## config.mk

```make
export PLATFORM = ihp-sg13g2
export DESIGN_NAME = jstk_frame_reader
export DESIGN_NICKNAME = d
export VERILOG_FILES = /design/src/rtl/jstk_pkg.sv /design/src/rtl/jstk_frame_reader_spi_byte_shifter.sv /design/src/rtl/jstk_frame_reader.sv
export SDC_FILE = /design/constraint.sdc
export NUM_CORES = 1
export LEC_CHECK = 0
export BUFFER_PORTS_ARGS = -buffer_cell sg13g2_buf_2
export CORE_MARGIN = 24
export CORE_UTILIZATION = 55
export DETAILED_ROUTE_END_ITERATION = 8
export PLACE_DENSITY_LB_ADDON = 0.15
export SLEW_MARGIN = 40
export SYNTH_ARGS = -nofsm -noshare
export SYNTH_HDL_FRONTEND = slang
export SYNTH_SLANG_ARGS = --single-unit
```

## constraint.sdc

```tcl
create_clock -name clk -period 5.15 [get_ports clk]
set_clock_uncertainty 0.1 [all_clocks]
set_input_delay 1.03 -clock clk [delete_from_list [all_inputs] [get_ports clk]]
set_output_delay 1.03 -clock clk [all_outputs]
set_load 0.02 [all_outputs]
```

## src/rtl/jstk_pkg.sv

```systemverilog
// Shared types and constants for the joystick frame reader.
// Frame layout indices, button bits, command byte and reset centre.
package jstk_pkg;

  typedef enum logic [2:0] {
    ST_IDLE,
    ST_SETUP,
    ST_SHIFT,
    ST_GAP,
    ST_HOLD,
    ST_DONE
  } jstk_state_e;

  localparam logic [2:0] BYTE_X_LO = 3'd0;
  localparam logic [2:0] BYTE_X_HI = 3'd1;
  localparam logic [2:0] BYTE_Y_LO = 3'd2;
  localparam logic [2:0] BYTE_Y_HI = 3'd3;
  localparam logic [2:0] BYTE_BTN  = 3'd4;

  localparam int BTN_STICK = 0;
  localparam int BTN_1     = 1;

  localparam logic [7:0] CMD_LED_OFF = 8'h80;
  localparam logic [9:0] POS_CENTRE  = 10'd512;

  localparam int DIR_L = 0;
  localparam int DIR_R = 1;
  localparam int DIR_U = 2;
  localparam int DIR_D = 3;

endpackage

```

## src/rtl/jstk_frame_reader_spi_byte_shifter.sv

```systemverilog
// Mode-0 single-byte SPI engine: rise on start, 16 half periods,
// done in the last clk of the trailing low half.
module spi_byte_shifter #(
  parameter int SCLK_HALF = 50
) (
  input  logic       clk,
  input  logic       rst,
  input  logic       start,
  input  logic [7:0] tx_byte,
  input  logic       miso,
  output logic       busy,
  output logic [7:0] rx_byte,
  output logic       done,
  output logic       sclk,
  output logic       mosi
);

  localparam logic [15:0] HLAST = 16'(SCLK_HALF - 1);

  logic       busy_q, busy_d;
  logic       sclk_q, sclk_d;
  logic [3:0] ph_q, ph_d;
  logic [15:0] hc_q, hc_d;
  logic [7:0] tx_q, tx_d;
  logic [7:0] rx_q, rx_d;
  logic       half_end;

  assign half_end = busy_q && (hc_q == HLAST);

  always_comb begin
    busy_d = busy_q;
    sclk_d = sclk_q;
    ph_d   = ph_q;
    hc_d   = hc_q;
    tx_d   = tx_q;
    rx_d   = rx_q;
    if (start && !busy_q) begin
      busy_d = 1'b1;
      sclk_d = 1'b1;
      ph_d   = 4'd0;
      hc_d   = 16'd0;
      tx_d   = tx_byte;
      rx_d   = {rx_q[6:0], miso};
    end else if (busy_q) begin
      hc_d = hc_q + 16'd1;
      if (half_end) begin
        hc_d = 16'd0;
        ph_d = ph_q + 4'd1;
        if (ph_q == 4'd15) begin
          busy_d = 1'b0;
          sclk_d = 1'b0;
        end else if (!ph_q[0]) begin
          sclk_d = 1'b0;
          tx_d   = {tx_q[6:0], 1'b0};
        end else begin
          sclk_d = 1'b1;
          rx_d   = {rx_q[6:0], miso};
        end
      end
    end
  end

  always_ff @(posedge clk or posedge rst) begin
    if (rst) begin
      busy_q <= 1'b0;
      sclk_q <= 1'b0;
      ph_q   <= 4'd0;
      hc_q   <= 16'd0;
      tx_q   <= 8'd0;
      rx_q   <= 8'd0;
    end else begin
      busy_q <= busy_d;
      sclk_q <= sclk_d;
      ph_q   <= ph_d;
      hc_q   <= hc_d;
      tx_q   <= tx_d;
      rx_q   <= rx_d;
    end
  end

  // Before the first rise MOSI already presents the MSB of tx_byte.
  assign mosi    = busy_q ? tx_q[7] : tx_byte[7];
  assign busy    = busy_q;
  assign rx_byte = rx_q;
  assign sclk    = sclk_q;
  assign done    = half_end && (ph_q == 4'd15);

endmodule

```

## src/rtl/jstk_frame_reader.sv

```systemverilog
// Joystick poller: 5-byte SPI frame, X/Y capture, threshold
// classification and hold-to-repeat direction pulses.
module jstk_frame_reader
  import jstk_pkg::*;
#(
  parameter int SCLK_HALF    = 50,
  parameter int SS_SETUP     = 1500,
  parameter int BYTE_GAP     = 1000,
  parameter int POLL_CYCLES  = 1_000_000,
  parameter int LOW_TH       = 300,
  parameter int HIGH_TH      = 700,
  parameter int REPEAT_POLLS = 20
) (
  input  logic       clk,
  input  logic       rst,
  input  logic       MISO,
  output logic       SS,
  output logic       MOSI,
  output logic       SCLK,
  output logic       left,
  output logic       right,
  output logic       up,
  output logic       down,
  output logic       click,
  output logic       down_click,
  output logic [9:0] x_pos,
  output logic [9:0] y_pos,
  output logic       frame_valid
);

  localparam logic [31:0] SU_LAST   = 32'(SS_SETUP - 1);
  localparam logic [31:0] GAP_LAST  = 32'(BYTE_GAP - 1);
  localparam logic [31:0] POLL_LAST = 32'(POLL_CYCLES - 1);
  localparam logic [9:0]  LO        = 10'(LOW_TH);
  localparam logic [9:0]  HI        = 10'(HIGH_TH);
  localparam logic [5:0]  RP        = 6'(REPEAT_POLLS);

  jstk_state_e state_q, state_d;
  logic [31:0] tmr_q, tmr_d;
  logic [31:0] poll_q, poll_d;
  logic [2:0]  byte_q, byte_d;
  logic [7:0]  xl_q, xl_d, yl_q, yl_d, btn_q, btn_d;
  logic [1:0]  xh_q, xh_d, yh_q, yh_d;
  logic [9:0]  x_q, x_d, y_q, y_d;
  logic        clk_q, clk_d, dclk_q, dclk_d;
  logic        fv_q, fv_d;
  logic [3:0]  pulse_q, pulse_d;
  logic [3:0]  act_q, act_d;
  logic [3:0][4:0] hc_q, hc_d;

  logic        sh_start, sh_busy, sh_done;
  logic [7:0]  tx_byte, rx_byte;
  logic        commit;
  logic [9:0]  x_new, y_new;
  logic [3:0]  act_now;
  logic [5:0]  nxt;

  spi_byte_shifter #(
    .SCLK_HALF(SCLK_HALF)
  ) u_shift (
    .clk    (clk),
    .rst    (rst),
    .start  (sh_start),
    .tx_byte(tx_byte),
    .miso   (MISO),
    .busy   (sh_busy),
    .rx_byte(rx_byte),
    .done   (sh_done),
    .sclk   (SCLK),
    .mosi   (MOSI)
  );

  always_ff @(posedge clk or posedge rst) begin
    if (rst) state_q <= ST_IDLE;
    else     state_q <= state_d;
  end

  always_comb begin
    state_d = state_q;
    unique case (state_q)
      ST_IDLE:
        if (poll_q == 32'd0) state_d = ST_SETUP;
      ST_SETUP:
        if (tmr_q == SU_LAST) state_d = ST_SHIFT;
      ST_SHIFT:
        if (sh_done)
          state_d = (byte_q == BYTE_BTN) ? ST_HOLD : ST_GAP;
      ST_GAP:
        if (tmr_q == GAP_LAST) state_d = ST_SHIFT;
      ST_HOLD:
        if (tmr_q == SU_LAST) state_d = ST_DONE;
      ST_DONE:
        state_d = (poll_q == 32'd0) ? ST_SETUP : ST_IDLE;
      default:
        state_d = ST_IDLE;
    endcase
  end

  always_comb begin
    SS       = 1'b1;
    sh_start = 1'b0;
    tx_byte  = 8'h00;
    commit   = 1'b0;
    unique case (state_q)
      ST_SETUP: begin
        SS       = 1'b0;
        sh_start = (tmr_q == SU_LAST) && !sh_busy;
        tx_byte  = CMD_LED_OFF;
      end
      ST_SHIFT: begin
        SS = 1'b0;
        if (byte_q == BYTE_X_LO) tx_byte = CMD_LED_OFF;
      end
      ST_GAP: begin
        SS       = 1'b0;
        sh_start = (tmr_q == GAP_LAST) && !sh_busy;
      end
      ST_HOLD: begin
        SS     = 1'b0;
        commit = (tmr_q == SU_LAST);
      end
      default: ;
    endcase
  end

  assign x_new = {xh_q, xl_q};
  assign y_new = {yh_q, yl_q};

  always_comb begin
    act_now        = 4'd0;
    act_now[DIR_L] = x_new < LO;
    act_now[DIR_R] = x_new > HI;
    act_now[DIR_U] = y_new > HI;
    act_now[DIR_D] = y_new < LO;
  end

  always_comb begin
    tmr_d  = (state_d != state_q) ? 32'd0 : tmr_q + 32'd1;
    // The poll period is measured SS fall to SS fall.
    if (state_d == ST_SETUP && state_q != ST_SETUP)
      poll_d = POLL_LAST;
    else if (poll_q != 32'd0)
      poll_d = poll_q - 32'd1;
    else
      poll_d = 32'd0;
    byte_d = byte_q;
    if (state_q == ST_IDLE || state_q == ST_DONE)
      byte_d = 3'd0;
    else if (sh_done)
      byte_d = byte_q + 3'd1;
    xl_d  = xl_q;
    xh_d  = xh_q;
    yl_d  = yl_q;
    yh_d  = yh_q;
    btn_d = btn_q;
    if (sh_done) begin
      case (byte_q)
        BYTE_X_LO: xl_d  = rx_byte;
        BYTE_X_HI: xh_d  = rx_byte[1:0];
        BYTE_Y_LO: yl_d  = rx_byte;
        BYTE_Y_HI: yh_d  = rx_byte[1:0];
        BYTE_BTN:  btn_d = rx_byte;
        default: ;
      endcase
    end
  end

  always_comb begin
    x_d     = x_q;
    y_d     = y_q;
    clk_d   = clk_q;
    dclk_d  = dclk_q;
    fv_d    = commit;
    pulse_d = 4'd0;
    act_d   = act_q;
    hc_d    = hc_q;
    nxt     = 6'd0;
    if (commit) begin
      x_d    = x_new;
      y_d    = y_new;
      clk_d  = btn_q[BTN_STICK];
      dclk_d = btn_q[BTN_1];
      act_d  = act_now;
      for (int i = 0; i < 4; i++) begin
        nxt = {1'b0, hc_q[i]} + 6'd1;
        if (nxt > 6'd31) nxt = 6'd31;
        if (!act_now[i]) begin
          hc_d[i] = 5'd0;
        end else if (!act_q[i]) begin
          pulse_d[i] = 1'b1;
          hc_d[i]    = 5'd0;
        end else if (RP != 6'd0 && nxt == RP) begin
          pulse_d[i] = 1'b1;
          hc_d[i]    = 5'd0;
        end else begin
          hc_d[i] = nxt[4:0];
        end
      end
    end
  end

  always_ff @(posedge clk or posedge rst) begin
    if (rst) begin
      tmr_q   <= 32'd0;
      poll_q  <= 32'd15;
      byte_q  <= 3'd0;
      xl_q    <= 8'd0;
      xh_q    <= 2'd0;
      yl_q    <= 8'd0;
      yh_q    <= 2'd0;
      btn_q   <= 8'd0;
      x_q     <= POS_CENTRE;
      y_q     <= POS_CENTRE;
      clk_q   <= 1'b0;
      dclk_q  <= 1'b0;
      fv_q    <= 1'b0;
      pulse_q <= 4'd0;
      act_q   <= 4'd0;
      hc_q    <= '0;
    end else begin
      tmr_q   <= tmr_d;
      poll_q  <= poll_d;
      byte_q  <= byte_d;
      xl_q    <= xl_d;
      xh_q    <= xh_d;
      yl_q    <= yl_d;
      yh_q    <= yh_d;
      btn_q   <= btn_d;
      x_q     <= x_d;
      y_q     <= y_d;
      clk_q   <= clk_d;
      dclk_q  <= dclk_d;
      fv_q    <= fv_d;
      pulse_q <= pulse_d;
      act_q   <= act_d;
      hc_q    <= hc_d;
    end
  end

  assign left        = pulse_q[DIR_L];
  assign right       = pulse_q[DIR_R];
  assign up          = pulse_q[DIR_U];
  assign down        = pulse_q[DIR_D];
  assign click       = clk_q;
  assign down_click  = dclk_q;
  assign x_pos       = x_q;
  assign y_pos       = y_q;
  assign frame_valid = fv_q;

endmodule

```

* Word level (Yosys, flattened, before mapping) *
Cells that the tools add are included.

word-level totals
  word-level logic and storage cells = 167
  register bits after elaboration = 181
  input port bits = 3

operators by class
  reductions and logical operators = 25
  add/subtract/negate cells = 9
  muxes and demuxes = 77
  magnitude comparators = 8
  eq/ne operators = 22

operator list
  cell                                                            count
  2-to-1 mux 32 bit                                               3
  2-to-1 mux 8 bit                                                11
  2-to-1 mux 5 bit                                                12
  2-to-1 mux 16 bit                                               3
  2-to-1 mux 6 bit                                                8
  adder 32 x 1 -> 32 bit (second input constant)                  1
  equality test 32 x 10 -> 1 bit (second input constant)          1
  equality test 32 x 11 -> 1 bit (second input constant)          1
  logical NOT 32 bit                                              1
  nonzero test 32 bit                                             1
  subtractor 32 x 1 -> 32 bit (second input constant)             1
  2-to-1 mux 1 bit                                                25
  adder 5 x 1 -> 6 bit (second input constant)                    4
  equality test 6 x 5 -> 1 bit (second input constant)            4
  greater-than comparator 6 x 5 -> 1 bit (second input constant)  4
  2-to-1 mux 3 bit                                                8
  greater-than comparator 10 bit (second input constant)          2
  < comparator 10 x 9 -> 1 bit (second input constant)            2
  case mux 3 bit (6 select lines)                                 1
  adder 16 x 1 -> 16 bit (second input constant)                  1
  equality test 16 x 6 -> 1 bit (second input constant)           1
  2-to-1 mux 4 bit                                                4
  case mux 8 bit (2 select lines)                                 1
  equality test 3 x 2 -> 1 bit (second input constant)            4
  18 further kinds                                                37

* Longest topological paths before layout *
Gate-level depths: netlist (run 1).

  depth in word-level cells = 9
  mapped depth = 10
  mapped depth without buffers = 8

* By module *
Synthesis (run 1) repeated with hierarchy kept, for this count alone.

second synthesis, totals
  cells, all modules = 910
  area total of the unflattened synthesis = 16,459.7 um^2

by module, submodules not included
  module             sequential area each (um^2)  instances  cells an instance  area an instance (um^2)
  jstk_frame_reader  7,005.4                      1          709                12,903.6
  spi_byte_shifter   1,861.6                      1          201                3,556.1

* Worst setup path after synthesis (run 1) *
Ideal clock, no wire load.

  path kind = flip-flop to output port
  from = register state_q[1]
  to = output MOSI
  cell stages (with the launch flop) = 7
  required time = 4.020 ns
  slack = 3.268 ns
  arrival = 0.752 ns
  cell sequence = dfrbpq_1 buf_1 inv_1 nor3_1 a22oi_1 nor2_1 mux2_1

on the way
  longest elaborated chain between the ends = 3

RTL lines
  element                                                                       line                                      text
  start, declared                                                               jstk_frame_reader.sv:38                   jstk_state_e state_q, state_d;
  start signal, assigned                                                        jstk_frame_reader.sv:75                   else state_q <= state_d;
  equality test 3 x 2 -> 1 bit or equality test 3 x 1 -> 1 bit (tied branches)  jstk_frame_reader.sv:104                  unique case (state_q)
  case mux 8 bit (2 select lines) (*)                                           jstk_frame_reader.sv:104
  2-to-1 mux 1 bit (*)                                                          jstk_frame_reader_spi_byte_shifter.sv:82  assign mosi = busy_q ? tx_q[7] : tx_byte[7];
  end, declared                                                                 jstk_frame_reader.sv:18                   output logic MOSI,

Every way passes the cells marked *; elsewhere a longest branch is shown, timed or not.

* Worst setup path after layout (run 1) *
  from = register poll_q[0]
  to = register tmr_q[18]

on the way
  longest elaborated chain between the ends = 5

RTL lines
  element                                               line                                              text
  start, declared                                       jstk_frame_reader.sv:40                           logic [31:0] poll_q, poll_d;
  start signal, assigned                                jstk_frame_reader.sv:222                          poll_q <= poll_d;
  logical NOT 32 bit (*)                                jstk_frame_reader.sv:82, jstk_frame_reader.sv:93
  2-to-1 mux 1 bit or 2-to-1 mux 3 bit (tied branches)  jstk_frame_reader.sv:93, jstk_frame_reader.sv:82
  case mux 3 bit (6 select lines) (*)                   jstk_frame_reader.sv:80                           unique case (state_q)
  != test 3 bit (*)                                     jstk_frame_reader.sv:138                          tmr_d = (state_d != state_q) ? 32'd0 : tmr_q + 32'd1;
  2-to-1 mux 32 bit (*)                                 jstk_frame_reader.sv:138
  named net tmr_d[18]                                   jstk_frame_reader.sv:39                           logic [31:0] tmr_q, tmr_d;
  end signal, assigned                                  jstk_frame_reader.sv:221                          tmr_q <= tmr_d;
  end, declared                                         jstk_frame_reader.sv:39

Mark *: on every way through the listed nets, which the timed path passes. The rest lies on a longest branch.
A chain may end at the register's enable or synchronous reset.

==> impl_metrics.tcl, run 1 <==
set metrics [dict create \
    place_area_mm2 0.0154 \
    timing.critical_path.required_ps 5290 \
    io_pins 33 \
    initial_standard_cell_utilization_of_the_core_pct 56.7 \
    numCtsBuffers 49 \
    timing.final.setup_violations 0 \
    holdBufCountCts 0 \
    grt_setup_unrepaired "no" \
    worst_hold_path.num_cells 2 \
    crit_arrival_ps 2720 \
    yosys_register_bits 174 \
    clk_root_buffer_cell "sg13g2_buf_8" \
    final_period_minus_worst_setup_slack_ps 2580 \
    count_of_non_filler_cells_in_the_finished_layout 909 \
    gp_routability_congestion 0.475 \
    nets 900 \
    synth_area_per_cell_um2 18.9 \
    combinational_group_share_of_total_power_pct 0.7 \
    die_width_um 215 \
    cts_repair_resize_count 0 \
    power_switching_share_pct 14.1 \
    hold_path_startpoint "hc_q[1]" \
    dr.first_iter.drc_count 242 \
    final.fill_count 1271 \
    num_vias 5870 \
    setup.worst_path.start_class "flop" \
    dr.pass1.iters 4 \
    fp.coreArea_mm2 0.0271 \
    worst_hold_path_type "flop to flop" \
    fp.dieH_um 215 \
    power_frac_seq_pct 56.8 \
    clk_path_buf_depth 3 \
    global_route_wire_length_before_repair_mm 37.6 \
    power_switching_mw 0.452 \
    grtUsageTotal_pct 6.76 \
    deepest_level_of_the_cts_h_tree 5 \
    setup_tns_ps 0 \
    dieArea_mm2 0.0462 \
    multi_input_comb_area_mm2 0.00609 \
    holdPathEnd "hc_q[1]" \
    timing.max_cap.violations 0 \
    worstMarginPinSlew_ps 757 \
    maxSlewHeadroom_pct 69.8 \
    n_tap_cell 0 \
    port-buffer-count 32 \
    hold_slack_ps 177 \
    grt_antenna_before_repair 0 \
    power_frac_clock_pct 42.6 \
    synth_seq_area_share_pct 55.6 \
    final_layout_size_suffix_gt1_share_pct 13.2 \
    insertion_delay_ps 370 \
    cell_area_after_synthesis_mm2 0.0153 \
    p_leak_nw 745 \
    synthesis.instances 811 \
    detail_route.wirelength_mm 22.7 \
    global_route.overflow_total 0 \
    antenna_cells 0 \
    detail_routed_net_length_per_standard_cell_um 25.0 \
    crit_path_end_kind "flop" \
    r2r_setup_slack_ps 2570 \
    slew_violations 0 \
    regToRegEndpoint "tmr_q[18]" \
    post-dp-hpwl_mm 16.8 \
    power_report.internal_total_mw 2.75 \
    clock_sinks 174 \
    ant_nets 0 \
    worst_path_class_setup "flop to flop" \
    yosys.cell_types.count 36 \
    worst_r2r_path_depth 8 \
    std_cell_rows 43 \
    syn2layout_area_growth_pct 11.0 \
    finish.instance_area_mm2 0.0170 \
    dp.cells 846 \
    clk_transition_reported_paths_ps 30 \
    r2r-start "poll_q[0]" \
    commonest_register_cell_after_synthesis "sg13g2_dfrbpq_1" \
    hold_violations 0 \
    cts.repair_timing.setup_buffer_count 0 \
    status "finished with violations" \
    synth_fp_nets 814 \
    synthesis.yosys.warnings 1 \
    cp_max_fanout 8 \
    violated_checks "fanout limit" \
    first_global_vias 5982 \
    grt_start_max_net_pins 17 \
    max-vdd-ir-drop_mv 2.25 \
    area.sequential_mm2 0.00852 \
    power.density_cell_area_mw_per_mm2 188 \
    period_share_pct 50.1 \
    final_core_utilization_pct 62.9 \
    post_drt_via_cell_ratio 6.46 \
    maxClockFrequency_mhz 388 \
    drv_fanout 1 \
    clock_tree_from_tritoncts "built" \
    drc 0 \
]
metal layers:
| metal | wire [µm] | global-route usage [%] | vias to the layer above |
|---|---|---|---|
| Metal1 | - | - | 3093 |
| Metal2 | 12600 | 17.9 | 2689 |
| Metal4 | 691 | 0.0193 | 0 |
| Metal3 | 9470 | 10.0 | 88 |
| Metal5 | 0 | 0 | - |
synthesized netlist by cell type (17+ instances only):
cell             instances  area [µm²]
sg13g2_nor2_1           72         523
sg13g2_xnor2_1          36         523
sg13g2_xor2_1           34         494
sg13g2_nor2_2           29         316
sg13g2_nand3_1          36         327
sg13g2_nand4_1          17         185
sg13g2_buf_2            20         181
sg13g2_nor3_1           18         163
sg13g2_nor4_1           17         185
sg13g2_inv_1            34         185
sg13g2_dfrbpq_1        174        8520
sg13g2_nand2_1          52         377
sg13g2_mux2_1           55         998
sg13g2_a21oi_1          55         499
sg13g2_o21ai_1          38         345
sg13g2_buf_1            17         123
final cells by class:
type                    instances  area share, %
clock buffers                  49           8.83
repair buffers                 81           3.79
inverters                      35           1.13
flip-flops and latches        174           50.1
multi-input cells             556           35.7
clock inverters                14          0.447
power by group through the flow:
stage / sequential (mW) / combinational [mW] / clock, mW
floorplan: 1.85 / 0.0131 / 0
global placement: 1.83 / 0.0214 / 0
detailed placement: 1.83 / 0.0223 / 0
CTS: 1.82 / 0.0223 / 1.38
global route: 1.82 / 0.0244 / 1.44
finish: 1.82 / 0.0215 / 1.36
kinds of logic after synthesis:
logic type      after synthesis  share of synthesized area (%)
simple gates                322                           19.8
flops                       174                           55.6
compound gates              109                           6.78
buf+inv                      81                           4.75
xor+xnor                     70                           6.62
mux                          55                           6.51
through the flow:
stage	setup WS, ps	total power [mW]
5_1_grt	2220	3.28
3_5_place_dp	2560	1.86
4_1_cts	2540	3.22
2_1_floorplan	855	1.86
3_3_place_gp	2670	1.85
6_report	2570	3.20
registers in the layout, indices dropped and copies added (netlist names), 2 cells and up:
| register | count |
|---|---|
| byte_q | 3 |
| tmr_q | 32 |
| poll_q | 32 |
| pulse_q | 4 |
| btn_q | 2 |
| xh_q | 2 |
| hc_q | 20 |
| state_q | 3 |
| u_shift.rx_byte | 8 |
| x_pos | 10 |
| y_pos | 10 |
| xl_q | 8 |
| yh_q | 2 |
| act_q | 4 |
| yl_q | 8 |
| u_shift.hc_q | 16 |
| u_shift.ph_q | 4 |
layout by cell type (no fill, tap or decap), types with 18 or more instances in the layout:
master,netlist,routed
sg13g2_a21oi_1,55,55
sg13g2_buf_1,17,49
sg13g2_buf_2,20,32
sg13g2_buf_8,1,33
sg13g2_dfrbpq_1,174,174
sg13g2_inv_1,34,48
sg13g2_mux2_1,55,55
sg13g2_nand2_1,52,52
sg13g2_nand3_1,36,36
sg13g2_nor2_1,72,72
sg13g2_nor2_2,29,29
sg13g2_nor3_1,18,18
sg13g2_o21ai_1,38,38
sg13g2_xnor2_1,36,36
sg13g2_xor2_1,34,34
worst max-delay path, cell delays in order (launching register included):
cell	delay, ps
sg13g2_dfrbpq_1	230
sg13g2_nand4_1	320
sg13g2_nor4_1	270
sg13g2_nand4_1	400
sg13g2_mux2_1	210
sg13g2_a221oi_1	300
sg13g2_buf_1	280
sg13g2_buf_1	270
sg13g2_nor2_2	80
worst max-delay path by stage:
stage,slack [ps],startpoint,to
4_1_cts,2540,poll_q[0],tmr_q[18]
5_1_grt,2220,poll_q[0],tmr_q[18]
3_3_place_gp,2670,poll_q[0],tmr_q[19]
3_5_place_dp,2560,poll_q[0],tmr_q[20]
6_report,2570,poll_q[0],tmr_q[18]
2_1_floorplan,860,rst,act_q[0]
(Power assumes the default switching activity.)
==> run 2: changes to the inputs <==
clock period = 2.3 ns   (was 5.15 ns; I/O delays follow)
==> run 2 against run 1 <==
The flow still finishes with violations (fanout limit). Register-to-register slack got worse by 2200 ps. Utilization rose by 0.49 points. Power rose by 120%. Worst setup slack got worse by 2200 ps. Global-route usage barely moved. Flip-flop and latch count did not move. Count of clock-buffer cells in the layout did not move. First-iteration DRC count rose by 16%. Clock power rose by 120%. Via count rose by 1.7%. Critical path type unchanged. Largest cell class unchanged. Highest routed layer unchanged.
==> impl_metrics.tcl, run 2 (same netlist as run 1, synthesis figures left out) <==
set metrics [dict create \
    status "finished with violations" \
    violated_checks "fanout limit" \
    initial_standard_cell_utilization_of_the_core_pct 56.7 \
    grt_setup_unrepaired "no" \
    timing.critical_path.required_ps 2440 \
    clk_root_buffer_cell "sg13g2_buf_8" \
    setup.worst_path.start_class "flop" \
    holdBufCountCts 0 \
    hold_violations 0 \
    drv_fanout 1 \
    deepest_level_of_the_cts_h_tree 5 \
    insertion_delay_ps 370 \
    clk_transition_reported_paths_ps 30 \
    fp.coreArea_mm2 0.0271 \
    grt_start_max_net_pins 17 \
    area.sequential_mm2 0.00852 \
    dr.pass1.iters 4 \
    layout.cells.most_common_list "174 x sg13g2_dfrbpq_1, 72 x sg13g2_nor2_1, 60 x sg13g2_buf_1" \
    maxClockFrequency_mhz 508 \
    setup_tns_ps 0 \
    final_period_minus_worst_setup_slack_ps 1970 \
    max-vdd-ir-drop_mv 11.2 \
    place_ws_ps 350 \
    cts_repair_resize_count 0 \
    clk_path_buf_depth 3 \
    final_layout_size_suffix_gt1_share_pct 13.5 \
    port-buffer-count 32 \
    crit_path_end_kind "flop" \
    multi_input_comb_area_mm2 0.00609 \
    p_leak_nw 732 \
    post-dp-hpwl_mm 16.6 \
    detail_routed_net_length_per_standard_cell_um 24.7 \
    grt_antenna_before_repair 0 \
    detailroute.wirelength.metal4_um 373 \
    detail_route.wirelength_mm 22.8 \
    clock_sinks 174 \
    num_vias 5968 \
    dr.first_iter.drc_count 281 \
    maxSlewHeadroom_pct 86.5 \
    syn2layout_area_growth_pct 11.9 \
    final.fill_count 1299 \
    ant_nets 0 \
    drc 0 \
    first_global_vias 6209 \
    worstMarginPinSlew_ps 339 \
    nets 915 \
    die_width_um 215 \
    global_route_wire_length_before_repair_mm 37.8 \
    io_pins 33 \
    cts.repair_timing.setup_buffer_count 0 \
    clock_tree_from_tritoncts "built" \
    fp.dieH_um 215 \
    length_of_routed_metal3_wiring_mm 9.68 \
    std_cell_rows 43 \
    crit_arrival_ps 2110 \
    period_share_pct 85.5 \
    numCtsBuffers 49 \
    dieArea_mm2 0.0462 \
    antenna_cells 0 \
    layout_setup_ws_ps 333 \
    top_regs "poll_q x32, tmr_q x32, hc_q x20" \
    gp_routability_congestion 0.477 \
    layout_commonest_cell "sg13g2_dfrbpq_1" \
    post_drt_via_cell_ratio 6.46 \
    worst_path_class_setup "flop to flop" \
    timing.max_cap.violations 0 \
    slew_violations 0 \
    worst_hold_path_type "flop to flop" \
    worst_hold_path.num_cells 2 \
    cp_max_fanout 8 \
    n_tap_cell 0 \
    worst_r2r_path_depth 8 \
    power.density_cell_area_mw_per_mm2 418 \
    timing.final.setup_violations 0 \
    grtUsageTotal_pct 6.79 \
    global_route.overflow_total 0 \
    drt-metal2-wl_mm 12.8 \
]
-- run 2: worst max-delay path: stages (launching register included) --
cell             delay, ps
sg13g2_dfrbpq_1        210
sg13g2_or4_1           270
sg13g2_nor4_1          200
sg13g2_nand4_1         230
sg13g2_mux2_1          170
sg13g2_a221oi_1        120
sg13g2_buf_1           200
sg13g2_buf_1           260
sg13g2_nor2_2           90
-- run 2: area by class of cell --
class                      instances  share of cell area (%)
clock buffer                      49                    8.76
clock inverter                    14                   0.444
inverter                          35                    1.13
multi-input combinational        556                    35.5
sequential                       174                    49.7
timing repair buffer              96                    4.52
-- run 2: layer usage --
layer	share of wire [%]	GRT usage, %
Metal2	56	17.6
Metal3	42	10.2
Metal4	1.6	0.135
Metal5	0	0
-- run 2: through the flow --
stage	hold slack [ps]	util (%)	power [mW]	instances	area [µm²]
after floorplan	160	-	4.14	811	15300
after global placement	170	57.6	4.16	861	15600
after CTS	177	63.4	7.21	924	17200
final	180	63.4	7.18	924	17200
after detailed placement	177	57.6	4.16	861	15600
after global routing	176	63.4	7.35	924	17200
-- run 2: power by group --
part	switching [mW]	internal (mW)	total, mW
combinational	0.0417	0.00916	0.0509
sequential	0.00107	4.07	4.07
clock	0.978	2.08	3.06
-- run 2: final timing paths --
kind	slack [ps]	from	endpoint
setup / recovery	330	poll_q[6]	tmr_q[19]
hold / removal	180	x_pos[6]	x_pos[6]
setup reg to reg	330	poll_q[6]	tmr_q[19]
hold reg to reg	180	x_pos[6]	x_pos[6]
max in group asynchronous	1200	rst	x_pos[4]
min in group asynchronous	440	rst	u_shift.rx_byte[4]
